--- src/rtl/reg_scoreboard_pkg.sv ---
// Shared RiSC-16 register-file constants and the per-register pending-counter width
// used by the issue scoreboard.
package reg_scoreboard_pkg;
   localparam int p_REG_ADDR_LEN  = 3;
   localparam int p_REG_FILE_SIZE = 8;
   localparam int p_WORD_LEN      = 16;
   localparam int p_CNT_WIDTH     = 2;

   localparam logic [p_REG_ADDR_LEN-1:0] c_R0      = {p_REG_ADDR_LEN{1'b0}};
   localparam logic [p_CNT_WIDTH-1:0]    c_CNT_MAX = {p_CNT_WIDTH{1'b1}};

   // r0 is hardwired to zero, so it never carries a pending write.
   function automatic logic is_tracked(input logic [p_REG_ADDR_LEN-1:0] addr);
      return addr != c_R0;
   endfunction
endpackage

--- src/rtl/reg_scoreboard_counter.sv ---
// Pending-write counter for one architectural register. Decrements beyond
// cnt+inc clamp to zero and raise a one-cycle underflow pulse.
module reg_scoreboard_counter
   import reg_scoreboard_pkg::*;
(
   input  logic                   clk,
   input  logic                   rst_n,
   input  logic                   inc,
   input  logic                   dec_r,
   input  logic                   dec_c,
   output logic [p_CNT_WIDTH-1:0] cnt,
   output logic                   nonzero,
   output logic                   at_max,
   output logic                   underflow
);
   logic [p_CNT_WIDTH-1:0] cnt_r;
   logic [p_CNT_WIDTH-1:0] next_s;
   logic [p_CNT_WIDTH:0]   up_s;
   logic [p_CNT_WIDTH:0]   dn_s;
   logic [p_CNT_WIDTH:0]   diff_s;

   assign up_s      = {1'b0, cnt_r} + {{p_CNT_WIDTH{1'b0}}, inc};
   assign dn_s      = {{p_CNT_WIDTH{1'b0}}, dec_r} + {{p_CNT_WIDTH{1'b0}}, dec_c};
   assign diff_s    = up_s - dn_s;
   assign underflow = dn_s > up_s;

   // Next-count selection: clamp to zero on underflow, to max if ever above range.
   always_comb begin
      next_s = diff_s[p_CNT_WIDTH-1:0];
      if (underflow) begin
         next_s = {p_CNT_WIDTH{1'b0}};
      end else if (diff_s[p_CNT_WIDTH]) begin
         next_s = c_CNT_MAX;
      end else begin
         next_s = diff_s[p_CNT_WIDTH-1:0];
      end
   end

   // Counter state register.
   always_ff @(posedge clk or negedge rst_n) begin
      if (!rst_n) begin
         cnt_r <= {p_CNT_WIDTH{1'b0}};
      end else begin
         cnt_r <= next_s;
      end
   end

   assign cnt     = cnt_r;
   assign nonzero = cnt_r != {p_CNT_WIDTH{1'b0}};
   assign at_max  = cnt_r == c_CNT_MAX;
endmodule

--- src/rtl/reg_scoreboard.sv ---
// Pending-write scoreboard for the RiSC-16 register file: tracks in-flight writes
// per register and withholds issue on RAW hazards or counter saturation.
module reg_scoreboard
   import reg_scoreboard_pkg::*;
(
   input  logic                       i_clk,
   input  logic                       i_rst_n,
   input  logic                       i_issue_valid,
   input  logic [p_REG_ADDR_LEN-1:0]  i_issue_src1,
   input  logic                       i_issue_src1_used,
   input  logic [p_REG_ADDR_LEN-1:0]  i_issue_src2,
   input  logic                       i_issue_src2_used,
   input  logic                       i_issue_wr_en,
   input  logic [p_REG_ADDR_LEN-1:0]  i_issue_tgt,
   output logic                       o_issue_ready,
   input  logic                       i_retire_valid,
   input  logic [p_REG_ADDR_LEN-1:0]  i_retire_tgt,
   input  logic                       i_cancel_valid,
   input  logic [p_REG_ADDR_LEN-1:0]  i_cancel_tgt,
   output logic [p_REG_FILE_SIZE-1:0] o_busy,
   output logic                       o_idle,
   output logic                       o_err
);
   logic [p_CNT_WIDTH-1:0]     cnt_s [p_REG_FILE_SIZE];
   logic [p_REG_FILE_SIZE-1:0] nonzero_s;
   logic [p_REG_FILE_SIZE-1:0] at_max_s;
   logic [p_REG_FILE_SIZE-1:0] underflow_s;
   logic [p_REG_FILE_SIZE-1:1] inc_s;
   logic [p_REG_FILE_SIZE-1:1] dec_r_s;
   logic [p_REG_FILE_SIZE-1:1] dec_c_s;
   logic                       hazard_s;
   logic                       sat_s;
   logic                       accept_s;
   logic                       err_r;

   assign cnt_s[0]       = {p_CNT_WIDTH{1'b0}};
   assign nonzero_s[0]   = 1'b0;
   assign at_max_s[0]    = 1'b0;
   assign underflow_s[0] = 1'b0;

   assign accept_s = i_issue_valid && o_issue_ready;

   // Address decode of issue/retire/cancel into per-register strobes.
   always_comb begin
      inc_s   = {(p_REG_FILE_SIZE-1){1'b0}};
      dec_r_s = {(p_REG_FILE_SIZE-1){1'b0}};
      dec_c_s = {(p_REG_FILE_SIZE-1){1'b0}};
      for (int k = 1; k < p_REG_FILE_SIZE; k++) begin
         inc_s[k]   = accept_s && i_issue_wr_en && (i_issue_tgt == p_REG_ADDR_LEN'(k));
         dec_r_s[k] = i_retire_valid && (i_retire_tgt == p_REG_ADDR_LEN'(k));
         dec_c_s[k] = i_cancel_valid && (i_cancel_tgt == p_REG_ADDR_LEN'(k));
      end
   end

   for (genvar k = 1; k < p_REG_FILE_SIZE; k++) begin : g_cnt
      reg_scoreboard_counter u_cnt (
         .clk       (i_clk),
         .rst_n     (i_rst_n),
         .inc       (inc_s[k]),
         .dec_r     (dec_r_s[k]),
         .dec_c     (dec_c_s[k]),
         .cnt       (cnt_s[k]),
         .nonzero   (nonzero_s[k]),
         .at_max    (at_max_s[k]),
         .underflow (underflow_s[k])
      );
   end

   // Ready looks only at registered counts; a same-cycle retire is not bypassed
   // because the register file commits on that same edge.
   always_comb begin
      hazard_s = 1'b0;
      if (i_issue_src1_used && is_tracked(i_issue_src1) &&
          (cnt_s[i_issue_src1] != {p_CNT_WIDTH{1'b0}})) begin
         hazard_s = 1'b1;
      end else if (i_issue_src2_used && is_tracked(i_issue_src2) &&
                   (cnt_s[i_issue_src2] != {p_CNT_WIDTH{1'b0}})) begin
         hazard_s = 1'b1;
      end else begin
         hazard_s = 1'b0;
      end
      sat_s = i_issue_wr_en && is_tracked(i_issue_tgt) && at_max_s[i_issue_tgt];
   end

   assign o_issue_ready = !hazard_s && !sat_s;

   // Sticky protocol-error flag, cleared only by reset.
   always_ff @(posedge i_clk or negedge i_rst_n) begin
      if (!i_rst_n) begin
         err_r <= 1'b0;
      end else begin
         err_r <= err_r | (|underflow_s);
      end
   end

   assign o_err  = err_r;
   assign o_busy = nonzero_s;
   assign o_idle = ~|nonzero_s;
endmodule

--- config.mk ---
export PLATFORM = ihp-sg13g2
export DESIGN_NAME = reg_scoreboard
export DESIGN_NICKNAME = d
export VERILOG_FILES = /design/src/rtl/reg_scoreboard_pkg.sv /design/src/rtl/reg_scoreboard_counter.sv /design/src/rtl/reg_scoreboard.sv
export SDC_FILE = /design/constraint.sdc
export NUM_CORES = 1
export LEC_CHECK = 0
export CAP_MARGIN = 15
export CORE_ASPECT_RATIO = 0.7
export CORE_UTILIZATION = 58
export CTS_BUF_LIST = sg13g2_buf_8
export DETAILED_ROUTE_END_ITERATION = 10
export DONT_BUFFER_PORTS = 1
export MAX_ROUTING_LAYER = Metal4
export PLACE_DENSITY = 0.76
export SYNTH_ARGS = -nofsm -noshare
export SYNTH_HDL_FRONTEND = slang
export SYNTH_SLANG_ARGS = --single-unit
--- constraint.sdc ---
create_clock -name i_clk -period 1.9 [get_ports i_clk]
set_input_delay 0.38 -clock i_clk [delete_from_list [all_inputs] [get_ports i_clk]]
set_output_delay 0.38 -clock i_clk [all_outputs]
set_load 0.05 [all_outputs]
==> After elaboration in Yosys (flattened, before gate mapping) <==
Index checks and enable logic that the tools add are counted.
{ "word_totals": {"output_inout_bits": 11, "register_bits": 15, "input_bits": 23, "elab_cells": 141} }
{ "classes": {"mux": 24, "n_eq_ne": 28, "n_reduce_logical": 47, "n_lt_le_gt_ge": 10, "addsub": 21, "n_bitwise": 3} }
{ "ops": {"columns": ["op", "count"], "rows": [
  ["$eq A3 B3 Y1 const B", 12],
  ["$mux W2", 18],
  ["$logic_and A1 B1 Y1", 30],
  ["$add A2 B1 Y3", 7],
  ["$gt A3 B3 Y1", 7],
  ["$sub A3 B3 Y3", 7],
  ["$eq A3 B2 Y1 const B", 6],
  ["$reduce_bool A2 Y1", 9],
  ["$add A1 B1 Y2", 7],
  ["$eq A2 B2 Y1 const B", 7],
  ["$reduce_or A7 Y1", 2],
  ["$bmux W2 S3", 2],
  ["$eq A3 B1 Y1 const B", 3],
  ["$reduce_bool A3 Y1", 3],
  ["$ge A4 B4 Y1 const B", 2],
  ["$not A3 Y4", 2],
  ["$lt A3 B4 Y1 const B", 1],
  ["$bmux W1 S3", 1],
  ["$logic_not A1 Y1", 3],
  ["$mux W1", 3],
  ["$or A1 B1 Y1", 1]
]} }

==> Logic depth before layout (Yosys ltp) <==
Gate-level depths: netlist of run 1.
{ "depth": {"ltp_word": 17, "mapped_depth": 9, "mapped_depth_nobuf": 8} }

==> By module <==
A second synthesis of run 1 with hierarchy kept.
{ "hier_totals": {"cells_unflattened": 271, "hier_area_um2": 3187.2} }
{ "modules_own_cells": {"columns": ["mod", "seq_area_each_um2", "n_inst", "area_each_um2", "cells_per_inst"], "rows": [
  ["reg_scoreboard_counter", 98.0, 7, 326.5, 26],
  ["reg_scoreboard", 49.0, 1, 901.6, 89]
]} }

==> Worst setup path after synthesis of run 1 <==
OpenSTA, ideal clock, no wires.
{ "synth_path": {"path_type": "input port to flip-flop", "startpoint": "input port i_issue_tgt[1]", "endpoint": "register err_r, in the netlist o_err", "slack_ns": 0.048, "path_buffers": 2, "stages": 8, "arrival_ns": 1.728, "path_cell_list": "buf_4 > nor2b_1 > a22oi_1 > a221oi_1 > buf_4 > nor3_1 > a21oi_1 > or4_1"} }
{ "synth_via": {"elab_chain_len": 12} }
{ "synth_rtl": {"columns": ["item", "line", "source"], "rows": [
  ["start, declared", "reg_scoreboard.sv:14", "input logic [p_REG_ADDR_LEN-1:0] i_issue_tgt,"],
  ["$bmux W1 S3 / $reduce_bool A3 Y1 (equally long branches)", "reg_scoreboard.sv:82, reg_scoreboard_pkg.sv:14", null],
  ["$mux W1 (implied by the code) / $logic_and A1 B1 Y1 (equally long branches)", "reg_scoreboard.sv:82", "sat_s = i_issue_wr_en && is_tracked(i_issue_tgt) && at_max_s[i_issue_tgt];"],
  ["$logic_and A1 B1 Y1 *", "reg_scoreboard.sv:82", null],
  ["$logic_not A1 Y1 *", "reg_scoreboard.sv:85", "assign o_issue_ready = !hazard_s && !sat_s;"],
  ["$logic_and A1 B1 Y1 *", "reg_scoreboard.sv:85", null],
  ["net o_issue_ready", "reg_scoreboard.sv:15", "output logic o_issue_ready,"],
  ["$logic_and A1 B1 Y1 *", "reg_scoreboard.sv:41", "assign accept_s = i_issue_valid && o_issue_ready;"],
  ["$logic_and A1 B1 Y1 *", "reg_scoreboard.sv:49", "inc_s[k] = accept_s && i_issue_wr_en && (i_issue_tgt == p_REG_ADDR_LEN'(k));"],
  ["$logic_and A1 B1 Y1", "reg_scoreboard.sv:49", null],
  ["$add A2 B1 Y3", "reg_scoreboard_counter.sv:22", "assign up_s = {1'b0, cnt_r} + {{p_CNT_WIDTH{1'b0}}, inc};"],
  ["$gt A3 B3 Y1", "reg_scoreboard_counter.sv:25", "assign underflow = dn_s > up_s;"],
  ["$reduce_or A7 Y1 *", "reg_scoreboard.sv:92", "err_r <= err_r | (|underflow_s);"],
  ["$or A1 B1 Y1 *", "reg_scoreboard.sv:92", null],
  ["end signal, assigned", "reg_scoreboard.sv:92", null],
  ["end, declared", "reg_scoreboard.sv:34", "logic err_r;"]
]} }
Mark *: on every way through the listed nets, which the timed path passes. The rest lies on a longest branch. The select of a mux whose other input is x is not followed.

==> Final worst setup path of run 1 <==
{ "layout_path": {"startpoint": "register g_cnt[6].u_cnt.cnt_r[0]", "endpoint": "output port o_issue_ready"} }
{ "layout_via": {"elab_chain_len": 9} }
{ "layout_rtl": {"columns": ["item", "line", "source"], "rows": [
  ["start, declared", "reg_scoreboard_counter.sv:16", "logic [p_CNT_WIDTH-1:0] cnt_r;"],
  ["start signal, assigned", "reg_scoreboard_counter.sv:42", "cnt_r <= {p_CNT_WIDTH{1'b0}};"],
  ["start signal, assigned", "reg_scoreboard_counter.sv:44", "cnt_r <= next_s;"],
  ["$bmux W2 S3", "reg_scoreboard.sv:77", "(cnt_s[i_issue_src2] != {p_CNT_WIDTH{1'b0}})) begin"],
  ["$mux W2 (implied by the code) (2 in a row)", "reg_scoreboard.sv:77", null],
  ["$reduce_bool A2 Y1", "reg_scoreboard.sv:77", null],
  ["$logic_and A1 B1 Y1", "reg_scoreboard.sv:76", "end else if (i_issue_src2_used && is_tracked(i_issue_src2) &&"],
  ["$mux W1", "reg_scoreboard.sv:76", null],
  ["$mux W1", "reg_scoreboard.sv:73", "if (i_issue_src1_used && is_tracked(i_issue_src1) &&"],
  ["$logic_not A1 Y1", "reg_scoreboard.sv:85", null],
  ["$logic_and A1 B1 Y1 *", "reg_scoreboard.sv:85", null],
  ["end, declared", "reg_scoreboard.sv:15", null]
]} }
Mark *: on every way between the ends. The rest lies on a longest branch, timed or not. The select of a mux whose other input is x is not followed.

==> impl_results.html, run 1 <==
<table>
<tr><th>Metric</th><th>Value</th></tr>
<tr><th colspan="2">STA</th></tr>
<tr><td>Total count of hold-check failures in the final report</td><td>0</td></tr>
<tr><td>Setup-failing EPs final</td><td>0</td></tr>
<tr><td>Max-fanout violation count</td><td>0</td></tr>
<tr><td>Sum Neg Setup Slack</td><td>0 ps</td></tr>
<tr><td>Maximum clock frequency</td><td>around 560 MHz</td></tr>
<tr><td>Max-Slew Margin vs Limit</td><td>about 84%</td></tr>
<tr><td>Final slew viol count</td><td>0</td></tr>
<tr><td>Actual transition at the worst max-transition pin</td><td>just under 400 ps</td></tr>
<tr><td>Minimum period implied by the final worst setup slack</td><td>about 1800 ps</td></tr>
<tr><td>Worst hold slack</td><td>~340 ps</td></tr>
<tr><td>Part of the cycle the worst path needs</td><td>approximately 93%</td></tr>
<tr><td>Clock skew after layout</td><td>1.69 ps</td></tr>
<tr><td>Setup repair after global routing missed its margin</td><td>no</td></tr>
<tr><th colspan="2">Logic synthesis</th></tr>
<tr><td>Netlist cell types</td><td>31</td></tr>
<tr><td>Post-Synthesis Net Count</td><td>~300</td></tr>
<tr><td>Mapped Avg Cell Area</td><td>~12 um2</td></tr>
<tr><td>Total of flip-flops plus latches after synthesis</td><td>15</td></tr>
<tr><td>Primary FF master, synth</td><td>sg13g2_dfrbpq_1</td></tr>
<tr><td>Gate Count Post-Synth</td><td>between 200 and 300</td></tr>
<tr><td>Fraction of the yosys area taken by sequential cells</td><td>a little over a fifth</td></tr>
<tr><td>Yosys warning count</td><td>1</td></tr>
<tr><td>Cell area after synthesis</td><td>approximately 0.0034 mm2</td></tr>
<tr><th colspan="2">CTS</th></tr>
<tr><td>Clock input transition at the sequential cells of the worst setup and hold paths</td><td>around 30 ps</td></tr>
<tr><td>TritonCTS clock tree</td><td>built</td></tr>
<tr><td>Bufs on Longest Clock Path</td><td>2</td></tr>
<tr><td>Clock tree sinks</td><td>15</td></tr>
<tr><td>CTS Hold Bufs</td><td>0</td></tr>
<tr><td>Clock latency at the later pin of the worst-skew pair</td><td>140 ps</td></tr>
<tr><td>Number of buffers created by CTS</td><td>5</td></tr>
<tr><td>Root buffer selected by CTS</td><td>sg13g2_buf_8</td></tr>
<tr><td>H-tree depth</td><td>2</td></tr>
<tr><th colspan="2">Placed design</th></tr>
<tr><td>Total placed cells including tap cells</td><td>approximately 280</td></tr>
<tr><td>Final weighted congestion of routability-driven global placement</td><td>just under 0.6</td></tr>
<tr><td>Count of input and output buffers</td><td>0</td></tr>
<tr><td>HPWL reported at the end of detailed placement</td><td>5800 um</td></tr>
<tr><th colspan="2">Pwr</th></tr>
<tr><td>Leakage</td><td>about 140 nW</td></tr>
<tr><td>Maximum ir drop on the vdd rail</td><td>3.74 mV</td></tr>
<tr><td>Tot Pwr</td><td>between 1.5 and 2 mW</td></tr>
<tr><td>Power density over cell area</td><td>between 400 and 500 mW/mm2</td></tr>
<tr><th colspan="2">Detailed routing</th></tr>
<tr><td>Routed Antenna Nets</td><td>0</td></tr>
<tr><td>Total number of vias</td><td>between 1,500 and 2,000</td></tr>
<tr><td>Count of TritonRoute iterations in the first routing pass</td><td>4</td></tr>
<tr><td>Wire length per cell after detailed routing</td><td>25.2 um</td></tr>
<tr><td>Sum of routed wire length over all layers</td><td>between 7000 and 8000 um</td></tr>
<tr><td>Number of design-rule violations left by the first detailed-router iteration</td><td>180</td></tr>
<tr><td>Detailed-route DRC error count</td><td>0</td></tr>
<tr><td>Detailed-route vias per instance</td><td>around 6.8</td></tr>
<tr><th colspan="2">Setup path</th></tr>
<tr><td>CP startpoint kind</td><td>flip-flop</td></tr>
<tr><td>Slowest stage cell, crit path</td><td>sg13g2_dfrbpq_1</td></tr>
<tr><td>Maximum fanout along the worst path</td><td>7</td></tr>
<tr><td>Slack of the worst reg-to-reg path</td><td>about 150 ps</td></tr>
<tr><td>Crit path max-delay family</td><td>buffers and inverters</td></tr>
<tr><td>Largest stage delay on the critical path</td><td>~250 ps</td></tr>
<tr><td>Crit end category</td><td>output pin</td></tr>
<tr><td>Cell-by-cell trace of the critical path</td><td>nand2_1 &gt; mux4_1 &gt; a221oi_1 &gt; buf_2 &gt; nor3_1 &gt; buf_1</td></tr>
<tr><td>Worst Path Arrival</td><td>1390 ps</td></tr>
<tr><td>Reg-to-reg endpoint</td><td>o_err</td></tr>
<tr><td>Worst path bufs/invs</td><td>2</td></tr>
<tr><td>Register-to-Register Path Depth</td><td>8</td></tr>
<tr><td>Reg-to-Reg Start</td><td>g_cnt[7].u_cnt.cnt[0]</td></tr>
<tr><td>Required time of the worst setup path</td><td>about 1500 ps</td></tr>
<tr><td>Start-to-end type of the worst setup path</td><td>reg2out</td></tr>
<tr><th colspan="2">Global routing</th></tr>
<tr><td>Largest net degree at the start of global routing</td><td>16</td></tr>
<tr><td>Global Route Metal4 Usage</td><td>0%</td></tr>
<tr><td>Fraction of Metal3 tracks used by global routing</td><td>14.5%</td></tr>
<tr><td>Antenna violations before repair</td><td>0</td></tr>
<tr><td>Global-route wire length before repair</td><td>roughly 11,000 um</td></tr>
<tr><td>Total overflow reported by the global router</td><td>0</td></tr>
<tr><td>GR Metal2 Demand/Resource</td><td>a little under a fifth</td></tr>
<tr><td>Vias in the first global route</td><td>1,931</td></tr>
<tr><td>Most Crowded Layer GR</td><td>Metal2</td></tr>
<tr><td>Tot GR Track Use</td><td>between 10% and 20%</td></tr>
<tr><th colspan="2">Floorplanning</th></tr>
<tr><td>Number of primary I/O pins</td><td>34</td></tr>
<tr><td>Number of cell rows</td><td>16</td></tr>
<tr><td>Die area</td><td>between 0.01 and 0.015 mm2</td></tr>
<tr><td>Vertical die dimension</td><td>~100 um</td></tr>
<tr><td>Initial core utilization</td><td>61.3%</td></tr>
<tr><td>Core Box Area</td><td>approximately 0.0055 mm2</td></tr>
<tr><td>Total number of tap cells</td><td>0</td></tr>
<tr><td>Die Width</td><td>126 um</td></tr>
<tr><th colspan="2">Job</th></tr>
<tr><td>Max capacitance violation total</td><td>0</td></tr>
<tr><th colspan="2">Layout</th></tr>
<tr><td>Proportion of layout cells with a drive suffix above 1</td><td>6.25%</td></tr>
<tr><td>Inserted Diodes</td><td>0</td></tr>
<tr><td>Number of standard cells in the layout, taps in and fillers out</td><td>roughly 290</td></tr>
<tr><td>Final-stage net count</td><td>between 300 and 400</td></tr>
<tr><td>Syn-to-layout area delta</td><td>2.91%</td></tr>
<tr><th colspan="2">Min path</th></tr>
<tr><td>Hold Path Class</td><td>in2async</td></tr>
<tr><th colspan="2">Status</th></tr>
<tr><td>Result of the run</td><td>finished, final reports clean</td></tr>
</table>
where the power goes:
group | switching, mW | total, mW | internal [mW]
clock network | 0.101 | 0.296 | 0.195
logic | 0.375 | 0.592 | 0.216
registers | 0.114 | 0.685 | 0.570
total | 0.590 | 1.57 | 0.982
synthesized netlist by cell type (4+ instances only):
| cell type | instances | share of area [%] |
|---|---|---|
| sg13g2_nor3_1 | 16 | 4.3 |
| sg13g2_buf_4 | 5 | 2.2 |
| sg13g2_buf_1 | 9 | 1.9 |
| sg13g2_nand2b_1 | 8 | 2.2 |
| sg13g2_and2_1 | 12 | 3.2 |
| sg13g2_dfrbpq_1 | 15 | 22 |
| sg13g2_nand4_1 | 9 | 2.9 |
| sg13g2_nor2_2 | 7 | 2.3 |
| sg13g2_nand3_1 | 10 | 2.7 |
| sg13g2_nand3b_1 | 7 | 2.6 |
| sg13g2_a21oi_1 | 19 | 5.1 |
| sg13g2_nor2b_1 | 11 | 3.0 |
| sg13g2_nor2_1 | 29 | 6.3 |
| sg13g2_nor4_1 | 4 | 1.3 |
| sg13g2_xnor2_1 | 8 | 3.5 |
| sg13g2_or3_1 | 5 | 1.9 |
| sg13g2_inv_1 | 20 | 3.2 |
| sg13g2_mux2_1 | 4 | 2.2 |
| sg13g2_a22oi_1 | 7 | 2.3 |
| sg13g2_or2_1 | 5 | 1.3 |
| sg13g2_a221oi_1 | 5 | 2.2 |
| sg13g2_o21ai_1 | 24 | 6.5 |
| sg13g2_nand2_1 | 25 | 5.4 |
cell type report:
| cell class | instances | area, um2 |
|---|---|---|
| Multi-Input combinational cell | 231 | 2380 |
| Sequential cell | 15 | 735 |
| Fill cell | 318 | 2020 |
| Timing Repair Buffer | 15 | 112 |
| Clock inverter | 1 | 5.44 |
| Inverter | 20 | 109 |
| Tie cell | 1 | 7.26 |
| Clock buffer | 5 | 118 |
per-layer routing:
metal	wire length, um	up-vias	part of all wire, %
Metal5	0	-	0
Metal4	249	0	3.4
Metal2	3250	915	45
Metal3	3750	35	52
Metal1	-	1014	-
cell usage in the layout, fill, tap and decap left out, drive strengths merged, types with 8 or more instances in the layout:
master,synthesis,routed
nand2,25,25
and2,12,12
nor3,16,16
inv,20,21
buf,14,20
a21oi,19,19
nand2b,8,8
dfrbpq,15,15
o21ai,24,24
nand4,9,9
nand3,10,10
xnor2,8,8
nor2b,11,11
nor2,36,36
what timing repair did:
action / CTS / global route
pin swaps: 1 / 0
endpoints found under the setup margin: 1 / 1
resized for setup: 0 / 1
setup buffers: 1 / 0
sequential cells by signal, summed over array words and instances, names as in the netlist:
signal           flops
g_cnt.u_cnt.cnt     14
o_err                1
worst max path at each step:
stage / startpoint / end / depth (start not counted)
4_1_cts: g_cnt[6].u_cnt.cnt[0] / o_issue_ready / 6
5_1_grt: g_cnt[6].u_cnt.cnt[0] / o_issue_ready / 6
6_report: g_cnt[6].u_cnt.cnt[0] / o_issue_ready / 6
2_1_floorplan: i_issue_tgt[1] / o_err / 8
3_5_place_dp: i_issue_src2[1] / o_issue_ready / 4
3_3_place_gp: i_issue_src2[1] / o_issue_ready / 4
metrics by stage:
| stage | setup slack (ps) | instance area (um2) | utilization, % |
|---|---|---|---|
| 2_1_floorplan | 47.7 | 3370 | - |
| 3_3_place_gp | 53.7 | 3330 | 60.7 |
| 3_5_place_dp | 54.3 | 3330 | 60.7 |
| 4_1_cts | 87.4 | 3460 | 63.1 |
| 5_1_grt | 14.8 | 3460 | 63.1 |
| 6_report | 128 | 3460 | 63.1 |
logic make-up (layout without fill, tap and decap cells):
| logic type | count (synthesis) | after routing | synth area share (%) |
|---|---|---|---|
| AOI/OAI and AO/OA | 56 | 56 | 16.4 |
| xor gates and xnor gates | 11 | 11 | 4.74 |
| buffers and inverters | 34 | 41 | 7.33 |
| DFF | 15 | 15 | 21.8 |
| muxes | 7 | 7 | 5.55 |
| other | 1 | 1 | 0.216 |
| and+or+nand+nor | 157 | 157 | 43.9 |
Note: power is estimated with default switching activity, not from simulation.
==> inputs of run 2 (changes only) <==
Settings changed: CELL_PAD_IN_SITES_DETAIL_PLACEMENT set to 0, CELL_PAD_IN_SITES_GLOBAL_PLACEMENT set to 1, CORE_UTILIZATION 58 to 50, PLACE_DENSITY 0.76 to 0.86.
==> run 2 against run 1 <==
Combinational power grew 4.1%. Setup slack gained 64 ps. Register-to-register slack improved by 40 ps. Clock power grew 1%. Die area increased by 11%. Sequential share of layout area decreased by 0.10 points. Maximum frequency is 3.7% higher. Power is 1.4% higher.
==> impl_results.html, run 2 (synthesized netlist as in run 1, its figures left out) <==
<table>
<tr><th>Metric</th><th>Value</th></tr>
<tr><th colspan="2">Floorplanning</th></tr>
<tr><td>Vertical die dimension</td><td>approximately 100 um</td></tr>
<tr><td>Initial core utilization</td><td>roughly 54%</td></tr>
<tr><td>Core Box Area</td><td>~0.0063 mm2</td></tr>
<tr><td>Number of cell rows</td><td>17</td></tr>
<tr><td>Number of primary I/O pins</td><td>34</td></tr>
<tr><td>Die area</td><td>between 0.01 and 0.015 mm2</td></tr>
<tr><td>Die Width</td><td>around 130 um</td></tr>
<tr><td>Total number of tap cells</td><td>0</td></tr>
<tr><th colspan="2">Global routing</th></tr>
<tr><td>Tot GR Track Use</td><td>10.8%</td></tr>
<tr><td>Total overflow reported by the global router</td><td>0</td></tr>
<tr><td>Vias in the first global route</td><td>around 2,000</td></tr>
<tr><td>Largest net degree at the start of global routing</td><td>16</td></tr>
<tr><td>Antenna violations before repair</td><td>0</td></tr>
<tr><td>Global-route wire length before repair</td><td>~12,000 um</td></tr>
<tr><th colspan="2">Pwr</th></tr>
<tr><td>Power density over cell area</td><td>between 400 and 500 mW/mm2</td></tr>
<tr><td>Leakage</td><td>186 nW</td></tr>
<tr><td>Maximum ir drop on the vdd rail</td><td>between 5 and 6 mV</td></tr>
<tr><th colspan="2">Layout</th></tr>
<tr><td>Inserted Diodes</td><td>0</td></tr>
<tr><td>Most frequent standard cell in the layout excluding fill and tap cells</td><td>sg13g2_nor2_1</td></tr>
<tr><td>Largest register FFs</td><td>14</td></tr>
<tr><td>Commonest non-fill, non-tap cells in the layout</td><td>sg13g2_nor2_1 (29), sg13g2_nand2_1 (25), sg13g2_o21ai_1 (24), sg13g2_inv_1 (21), sg13g2_a21oi_1 (19)</td></tr>
<tr><td>Syn-to-layout area delta</td><td>3.40%</td></tr>
<tr><td>Final-stage net count</td><td>around 310</td></tr>
<tr><td>Proportion of layout cells with a drive suffix above 1</td><td>under 10%</td></tr>
<tr><td>Number of standard cells in the layout, taps in and fillers out</td><td>~290</td></tr>
<tr><th colspan="2">Setup path</th></tr>
<tr><td>Slack of the worst reg-to-reg path</td><td>just under 200 ps</td></tr>
<tr><td>Required time of the worst setup path</td><td>around 1900 ps</td></tr>
<tr><td>CP startpoint kind</td><td>flip-flop</td></tr>
<tr><td>CP Launch Point</td><td>g_cnt[4].u_cnt.cnt[1]</td></tr>
<tr><td>Worst Path Arrival</td><td>1720 ps</td></tr>
<tr><td>Destination of the critical timing path</td><td>g_cnt[6].u_cnt.cnt[0]</td></tr>
<tr><td>Register-to-Register Path Depth</td><td>8</td></tr>
<tr><td>Reg-to-Reg Start</td><td>g_cnt[4].u_cnt.cnt[1]</td></tr>
<tr><td>Maximum fanout along the worst path</td><td>8</td></tr>
<tr><td>Crit end category</td><td>flip-flop</td></tr>
<tr><td>Reg-to-reg endpoint</td><td>g_cnt[6].u_cnt.cnt[0]</td></tr>
<tr><td>Start-to-end type of the worst setup path</td><td>reg2reg</td></tr>
<tr><th colspan="2">STA</th></tr>
<tr><td>Clock skew after layout</td><td>slightly below 4 ps</td></tr>
<tr><td>Total count of hold-check failures in the final report</td><td>0</td></tr>
<tr><td>Max-Slew Margin vs Limit</td><td>just under 80%</td></tr>
<tr><td>Actual transition at the worst max-transition pin</td><td>between 500 and 600 ps</td></tr>
<tr><td>Sum Neg Setup Slack</td><td>0 ps</td></tr>
<tr><td>Maximum clock frequency</td><td>between 500 and 600 MHz</td></tr>
<tr><td>Max-fanout violation count</td><td>0</td></tr>
<tr><td>Part of the cycle the worst path needs</td><td>roughly nine tenths</td></tr>
<tr><td>Setup repair after global routing missed its margin</td><td>no</td></tr>
<tr><td>Setup-failing EPs final</td><td>0</td></tr>
<tr><td>Minimum period implied by the final worst setup slack</td><td>about 1700 ps</td></tr>
<tr><td>Final slew viol count</td><td>0</td></tr>
<tr><th colspan="2">Detailed routing</th></tr>
<tr><td>Detailed-route DRC error count</td><td>0</td></tr>
<tr><td>Number of design-rule violations left by the first detailed-router iteration</td><td>between 90 and 100</td></tr>
<tr><td>Wire length per cell after detailed routing</td><td>26.4 um</td></tr>
<tr><td>Routed Antenna Nets</td><td>0</td></tr>
<tr><td>Detailed-route vias per instance</td><td>6.78</td></tr>
<tr><td>Sum of routed wire length over all layers</td><td>approximately 7600 um</td></tr>
<tr><td>Total number of vias</td><td>1,953</td></tr>
<tr><td>Count of TritonRoute iterations in the first routing pass</td><td>4</td></tr>
<tr><th colspan="2">Placed design</th></tr>
<tr><td>Count of input and output buffers</td><td>0</td></tr>
<tr><td>HPWL reported at the end of detailed placement</td><td>about 6100 um</td></tr>
<tr><td>Total placed cells including tap cells</td><td>~280</td></tr>
<tr><td>Final weighted congestion of routability-driven global placement</td><td>~0.6</td></tr>
<tr><th colspan="2">CTS</th></tr>
<tr><td>Clock latency at the later pin of the worst-skew pair</td><td>about 140 ps</td></tr>
<tr><td>Number of buffers created by CTS</td><td>5</td></tr>
<tr><td>H-tree depth</td><td>2</td></tr>
<tr><td>Clock tree sinks</td><td>15</td></tr>
<tr><td>CTS Hold Bufs</td><td>0</td></tr>
<tr><td>TritonCTS clock tree</td><td>built</td></tr>
<tr><td>Root buffer selected by CTS</td><td>sg13g2_buf_8</td></tr>
<tr><td>Clock input transition at the sequential cells of the worst setup and hold paths</td><td>about 30 ps</td></tr>
<tr><td>Bufs on Longest Clock Path</td><td>2</td></tr>
<tr><th colspan="2">Min path</th></tr>
<tr><td>Hold Path Class</td><td>in2async</td></tr>
<tr><th colspan="2">Job</th></tr>
<tr><td>Max capacitance violation total</td><td>0</td></tr>
<tr><th colspan="2">Status</th></tr>
<tr><td>Result of the run</td><td>finished, final reports clean</td></tr>
</table>
==> run 2: cell count changes in the layout (fill, tap and decap cells not counted) <==
cell,previous run,this run
sg13g2_buf_8,5,6
sg13g2_buf_1,13,12
==> run 2: what timing repair did <==
item / in CTS / in global routing
resized for setup: 0 / 0
setup buffers: 0 / 1
endpoints found under the setup margin: 0 / 1
hold endpoints to repair: 0 / 0
==> run 2: worst min-delay path by stage <==
stage | startpoint | to | depth (start not counted)
finish | i_rst_n | g_cnt[4].u_cnt.cnt[1] | 0
global route | i_rst_n | g_cnt[4].u_cnt.cnt[1] | 0
CTS | i_rst_n | g_cnt[4].u_cnt.cnt[1] | 0
detailed placement | g_cnt[7].u_cnt.cnt[0] | g_cnt[7].u_cnt.cnt[1] | 2
global placement | g_cnt[1].u_cnt.cnt[1] | g_cnt[1].u_cnt.cnt[1] | 1
floorplan | g_cnt[1].u_cnt.cnt[1] | g_cnt[1].u_cnt.cnt[1] | 1
==> run 2: worst max-delay path: stages (launching register included) <==
cell,delay [ps]
sg13g2_dfrbpq_1,240
sg13g2_nor2_2,120
sg13g2_inv_1,90
sg13g2_a22oi_1,90
sg13g2_a221oi_1,90
sg13g2_buf_2,140
sg13g2_nor4_1,470
sg13g2_mux2_1,260
sg13g2_o21ai_1,70
==> run 2: stage by stage <==
stage          util (%)  power, mW  hold WS (ps)  instance area (um2)  setup slack, ps
2_1_floorplan         -       1.17           342                 3370             47.7
3_3_place_gp       53.2       1.27           376                 3330              150
3_5_place_dp       53.2       1.28           373                 3330              115
4_1_cts            55.2       1.59           331                 3460             39.7
5_1_grt            55.6       1.69           325                 3480             71.1
6_report           55.6       1.59           333                 3480              192
==> run 2: cell type report <==
cell class | count | area [um2]
fill | 373 | 2780
multi-input combinational | 231 | 2380
sequential | 15 | 735
timing repair buffer | 15 | 129
clock buffer | 5 | 118
inverter | 20 | 109
tie | 1 | 7.26
clock inverter | 1 | 5.44
==> run 2: per-layer routing <==
layer	wire length [um]	up-vias	share of wire, %	track usage [%]
Metal2	3530	895	46	17.0
Metal4	211	0	2.8	0.137
Metal3	3860	45	51	14.3
Metal5	0	-	0	-
Metal1	-	1013	-	-
==> run 2: where the power goes <==
group | total, mW | internal, mW | switching (mW)
combinational | 0.616 | 0.227 | 0.389
sequential | 0.677 | 0.570 | 0.107
clock | 0.300 | 0.195 | 0.105
==> inputs of run 3 (changes only) <==
Settings changed: CORE_UTILIZATION 50 to 49, CTS_BUF_LIST sg13g2_buf_8 to not set, PLACE_DENSITY 0.86 to 0.84.
==> run 3 against run 2 <==
Setup slack worse by 51 ps. Critical path depth is 1 lower. First-iteration DRC count grew 61%. Largest cell class unchanged. Final cell count up 1.0%. Routed wire length increased by 0.74%. Register-to-register slack worse by 30 ps. Final area fell by 1.2%. Utilization down 1.2 points. Combinational power down 3%. Clock skew up 2.9 ps.
==> impl_results.html, run 3 (synthesized netlist as in run 1, its figures left out) <==
<table>
<tr><th>Metric</th><th>Value</th></tr>
<tr><th colspan="2">Placed design</th></tr>
<tr><td>Count of input and output buffers</td><td>0</td></tr>
<tr><td>HPWL reported at the end of detailed placement</td><td>6170 um</td></tr>
<tr><td>Final weighted congestion of routability-driven global placement</td><td>roughly 0.58</td></tr>
<tr><td>Placement Cell Area</td><td>0.00334 mm2</td></tr>
<tr><th colspan="2">Detailed routing</th></tr>
<tr><td>Sum of routed wire length over all layers</td><td>7660 um</td></tr>
<tr><td>Routed Antenna Nets</td><td>0</td></tr>
<tr><td>Wire length per cell after detailed routing</td><td>26.3 um</td></tr>
<tr><td>Routed Metal2 length</td><td>about 3300 um</td></tr>
<tr><td>Top routing layer in use</td><td>Metal4</td></tr>
<tr><td>Count of TritonRoute iterations in the first routing pass</td><td>4</td></tr>
<tr><td>Number of design-rule violations left by the first detailed-router iteration</td><td>158</td></tr>
<tr><td>Total number of vias</td><td>roughly 2,000</td></tr>
<tr><td>Detailed-route DRC error count</td><td>0</td></tr>
<tr><td>Detailed-route vias per instance</td><td>just under 7</td></tr>
<tr><td>Detail Route Metal3 WL</td><td>a little over 4000 um</td></tr>
<tr><td>Sum of Metal4 wire segment lengths after detailed routing</td><td>around 320 um</td></tr>
<tr><th colspan="2">STA</th></tr>
<tr><td>Actual transition at the worst max-transition pin</td><td>between 400 and 500 ps</td></tr>
<tr><td>Final slew viol count</td><td>0</td></tr>
<tr><td>Max-fanout violation count</td><td>0</td></tr>
<tr><td>Total count of hold-check failures in the final report</td><td>0</td></tr>
<tr><td>Max-Slew Margin vs Limit</td><td>between 80% and 90%</td></tr>
<tr><td>Setup repair after global routing missed its margin</td><td>no</td></tr>
<tr><td>Minimum period implied by the final worst setup slack</td><td>1760 ps</td></tr>
<tr><td>Setup-failing EPs final</td><td>0</td></tr>
<tr><td>Sum Neg Setup Slack</td><td>0 ps</td></tr>
<tr><td>Maximum clock frequency</td><td>between 500 and 600 MHz</td></tr>
<tr><td>Part of the cycle the worst path needs</td><td>between 90% and 100%</td></tr>
<tr><td>Clock skew after layout</td><td>~6.7 ps</td></tr>
<tr><th colspan="2">Pwr</th></tr>
<tr><td>Leakage</td><td>approximately 190 nW</td></tr>
<tr><td>Maximum ir drop on the vdd rail</td><td>3.91 mV</td></tr>
<tr><td>Power density over cell area</td><td>between 400 and 500 mW/mm2</td></tr>
<tr><td>Tot Pwr</td><td>~1.5 mW</td></tr>
<tr><th colspan="2">Setup path</th></tr>
<tr><td>Slowest stage cell, crit path</td><td>sg13g2_buf_1</td></tr>
<tr><td>Required time of the worst setup path</td><td>between 1500 and 2000 ps</td></tr>
<tr><td>Worst path bufs/invs</td><td>3</td></tr>
<tr><td>Crit path max-delay family</td><td>buffers and inverters</td></tr>
<tr><td>Crit end category</td><td>output pin</td></tr>
<tr><td>Cell-by-cell trace of the critical path</td><td>nor2_2 &gt; inv_1 &gt; a22oi_1 &gt; a221oi_1 &gt; buf_2 &gt; nor3_1 &gt; buf_1</td></tr>
<tr><td>Largest stage delay on the critical path</td><td>between 200 and 250 ps</td></tr>
<tr><td>Start-to-end type of the worst setup path</td><td>reg2out</td></tr>
<tr><td>CP startpoint kind</td><td>flip-flop</td></tr>
<tr><td>Maximum fanout along the worst path</td><td>8</td></tr>
<tr><td>Worst Path Arrival</td><td>between 1000 and 1500 ps</td></tr>
<tr><th colspan="2">CTS</th></tr>
<tr><td>Clock latency at the later pin of the worst-skew pair</td><td>roughly 190 ps</td></tr>
<tr><td>Post-CTS sizing</td><td>0</td></tr>
<tr><td>Root buffer selected by CTS</td><td>sg13g2_buf_4</td></tr>
<tr><td>TritonCTS clock tree</td><td>built</td></tr>
<tr><td>Clock tree sinks</td><td>15</td></tr>
<tr><td>Clock input transition at the sequential cells of the worst setup and hold paths</td><td>40 ps</td></tr>
<tr><td>CTS Hold Bufs</td><td>0</td></tr>
<tr><td>Number of buffers created by CTS</td><td>5</td></tr>
<tr><td>Bufs on Longest Clock Path</td><td>2</td></tr>
<tr><td>H-tree depth</td><td>2</td></tr>
<tr><th colspan="2">Floorplanning</th></tr>
<tr><td>Vertical die dimension</td><td>approximately 100 um</td></tr>
<tr><td>Die Width</td><td>134 um</td></tr>
<tr><td>Number of cell rows</td><td>17</td></tr>
<tr><td>Total number of tap cells</td><td>0</td></tr>
<tr><td>Initial core utilization</td><td>roughly 53%</td></tr>
<tr><td>Number of primary I/O pins</td><td>34</td></tr>
<tr><td>Die area</td><td>approximately 0.014 mm2</td></tr>
<tr><td>Core Box Area</td><td>0.00632 mm2</td></tr>
<tr><th colspan="2">Min path</th></tr>
<tr><td>Hold Path Class</td><td>in2async</td></tr>
<tr><th colspan="2">Job</th></tr>
<tr><td>Max capacitance violation total</td><td>0</td></tr>
<tr><th colspan="2">Global routing</th></tr>
<tr><td>Antenna violations before repair</td><td>0</td></tr>
<tr><td>Vias in the first global route</td><td>1,992</td></tr>
<tr><td>Total overflow reported by the global router</td><td>0</td></tr>
<tr><td>Tot GR Track Use</td><td>a little over a tenth</td></tr>
<tr><td>Global-route wire length before repair</td><td>12,200 um</td></tr>
<tr><td>Largest net degree at the start of global routing</td><td>16</td></tr>
<tr><th colspan="2">Layout</th></tr>
<tr><td>Commonest non-fill, non-tap cells in the layout</td><td>sg13g2_nor2_1 (29), sg13g2_nand2_1 (25), sg13g2_o21ai_1 (24), sg13g2_inv_1 (21), sg13g2_a21oi_1 (19)</td></tr>
<tr><td>Design Area, Final</td><td>0.00344 mm2</td></tr>
<tr><td>Final-stage net count</td><td>between 300 and 400</td></tr>
<tr><td>Proportion of layout cells with a drive suffix above 1</td><td>roughly 5.8%</td></tr>
<tr><td>Largest register FFs</td><td>14</td></tr>
<tr><td>Inserted Diodes</td><td>0</td></tr>
<tr><td>Syn-to-layout area delta</td><td>2.16%</td></tr>
<tr><td>Final cell utilization of the core</td><td>54.4%</td></tr>
<tr><td>Most frequent standard cell in the layout excluding fill and tap cells</td><td>sg13g2_nor2_1</td></tr>
<tr><th colspan="2">Status</th></tr>
<tr><td>Result of the run</td><td>finished, final reports clean</td></tr>
</table>
[run 3: final cells by class]
cell class,instances,area (um2)
tie,1,7.26
sequential,15,735
fill,403,2880
clock inverter,1,5.44
multi-input combinational,231,2380
clock buffer,5,72.6
inverter,20,109
timing repair buffer,18,132
[run 3: final timing paths]
kind                                        from                    end  slack, ps  cells after the start
setup / recovery           g_cnt[4].u_cnt.cnt[1]          o_issue_ready        140                      7
hold / removal                           i_rst_n  g_cnt[1].u_cnt.cnt[1]        290                      0
min in group i_clk         g_cnt[1].u_cnt.cnt[1]  g_cnt[1].u_cnt.cnt[1]        400                      1
setup reg to reg           g_cnt[7].u_cnt.cnt[0]                  o_err        160                      8
max in group asynchronous                i_rst_n  g_cnt[6].u_cnt.cnt[0]       1580                      0
hold reg to reg            g_cnt[1].u_cnt.cnt[1]  g_cnt[1].u_cnt.cnt[1]        400                      1
[run 3: through the flow]
| stage | worst slack (ps) | hold WS (ps) | instances |
|---|---|---|---|
| 6_report | 141 | 289 | 291 |
| 5_1_grt | 47.9 | 275 | 291 |
| 4_1_cts | 126 | 290 | 289 |
| 3_5_place_dp | 44.4 | 379 | 282 |
| 3_3_place_gp | 52.5 | 372 | 282 |
| 2_1_floorplan | 47.7 | 342 | 281 |
[run 3: per-layer routing]
layer | global-route usage (%) | vias to the layer above
Metal1 | - | 1015
Metal5 | - | -
Metal2 | 16.6 | 939
Metal4 | 0 | 0
Metal3 | 14.5 | 59
[run 3: timing repair]
item	CTS	global route
setup buffers	1	2
endpoints found under the setup margin	1	1
pin swaps	1	1
[run 3: report_power, final]
group / internal, mW / total, mW / switching (mW)
Sequential: 0.569 / 0.684 / 0.115
Clock: 0.0981 / 0.185 / 0.0865
Combinational: 0.218 / 0.598 / 0.380
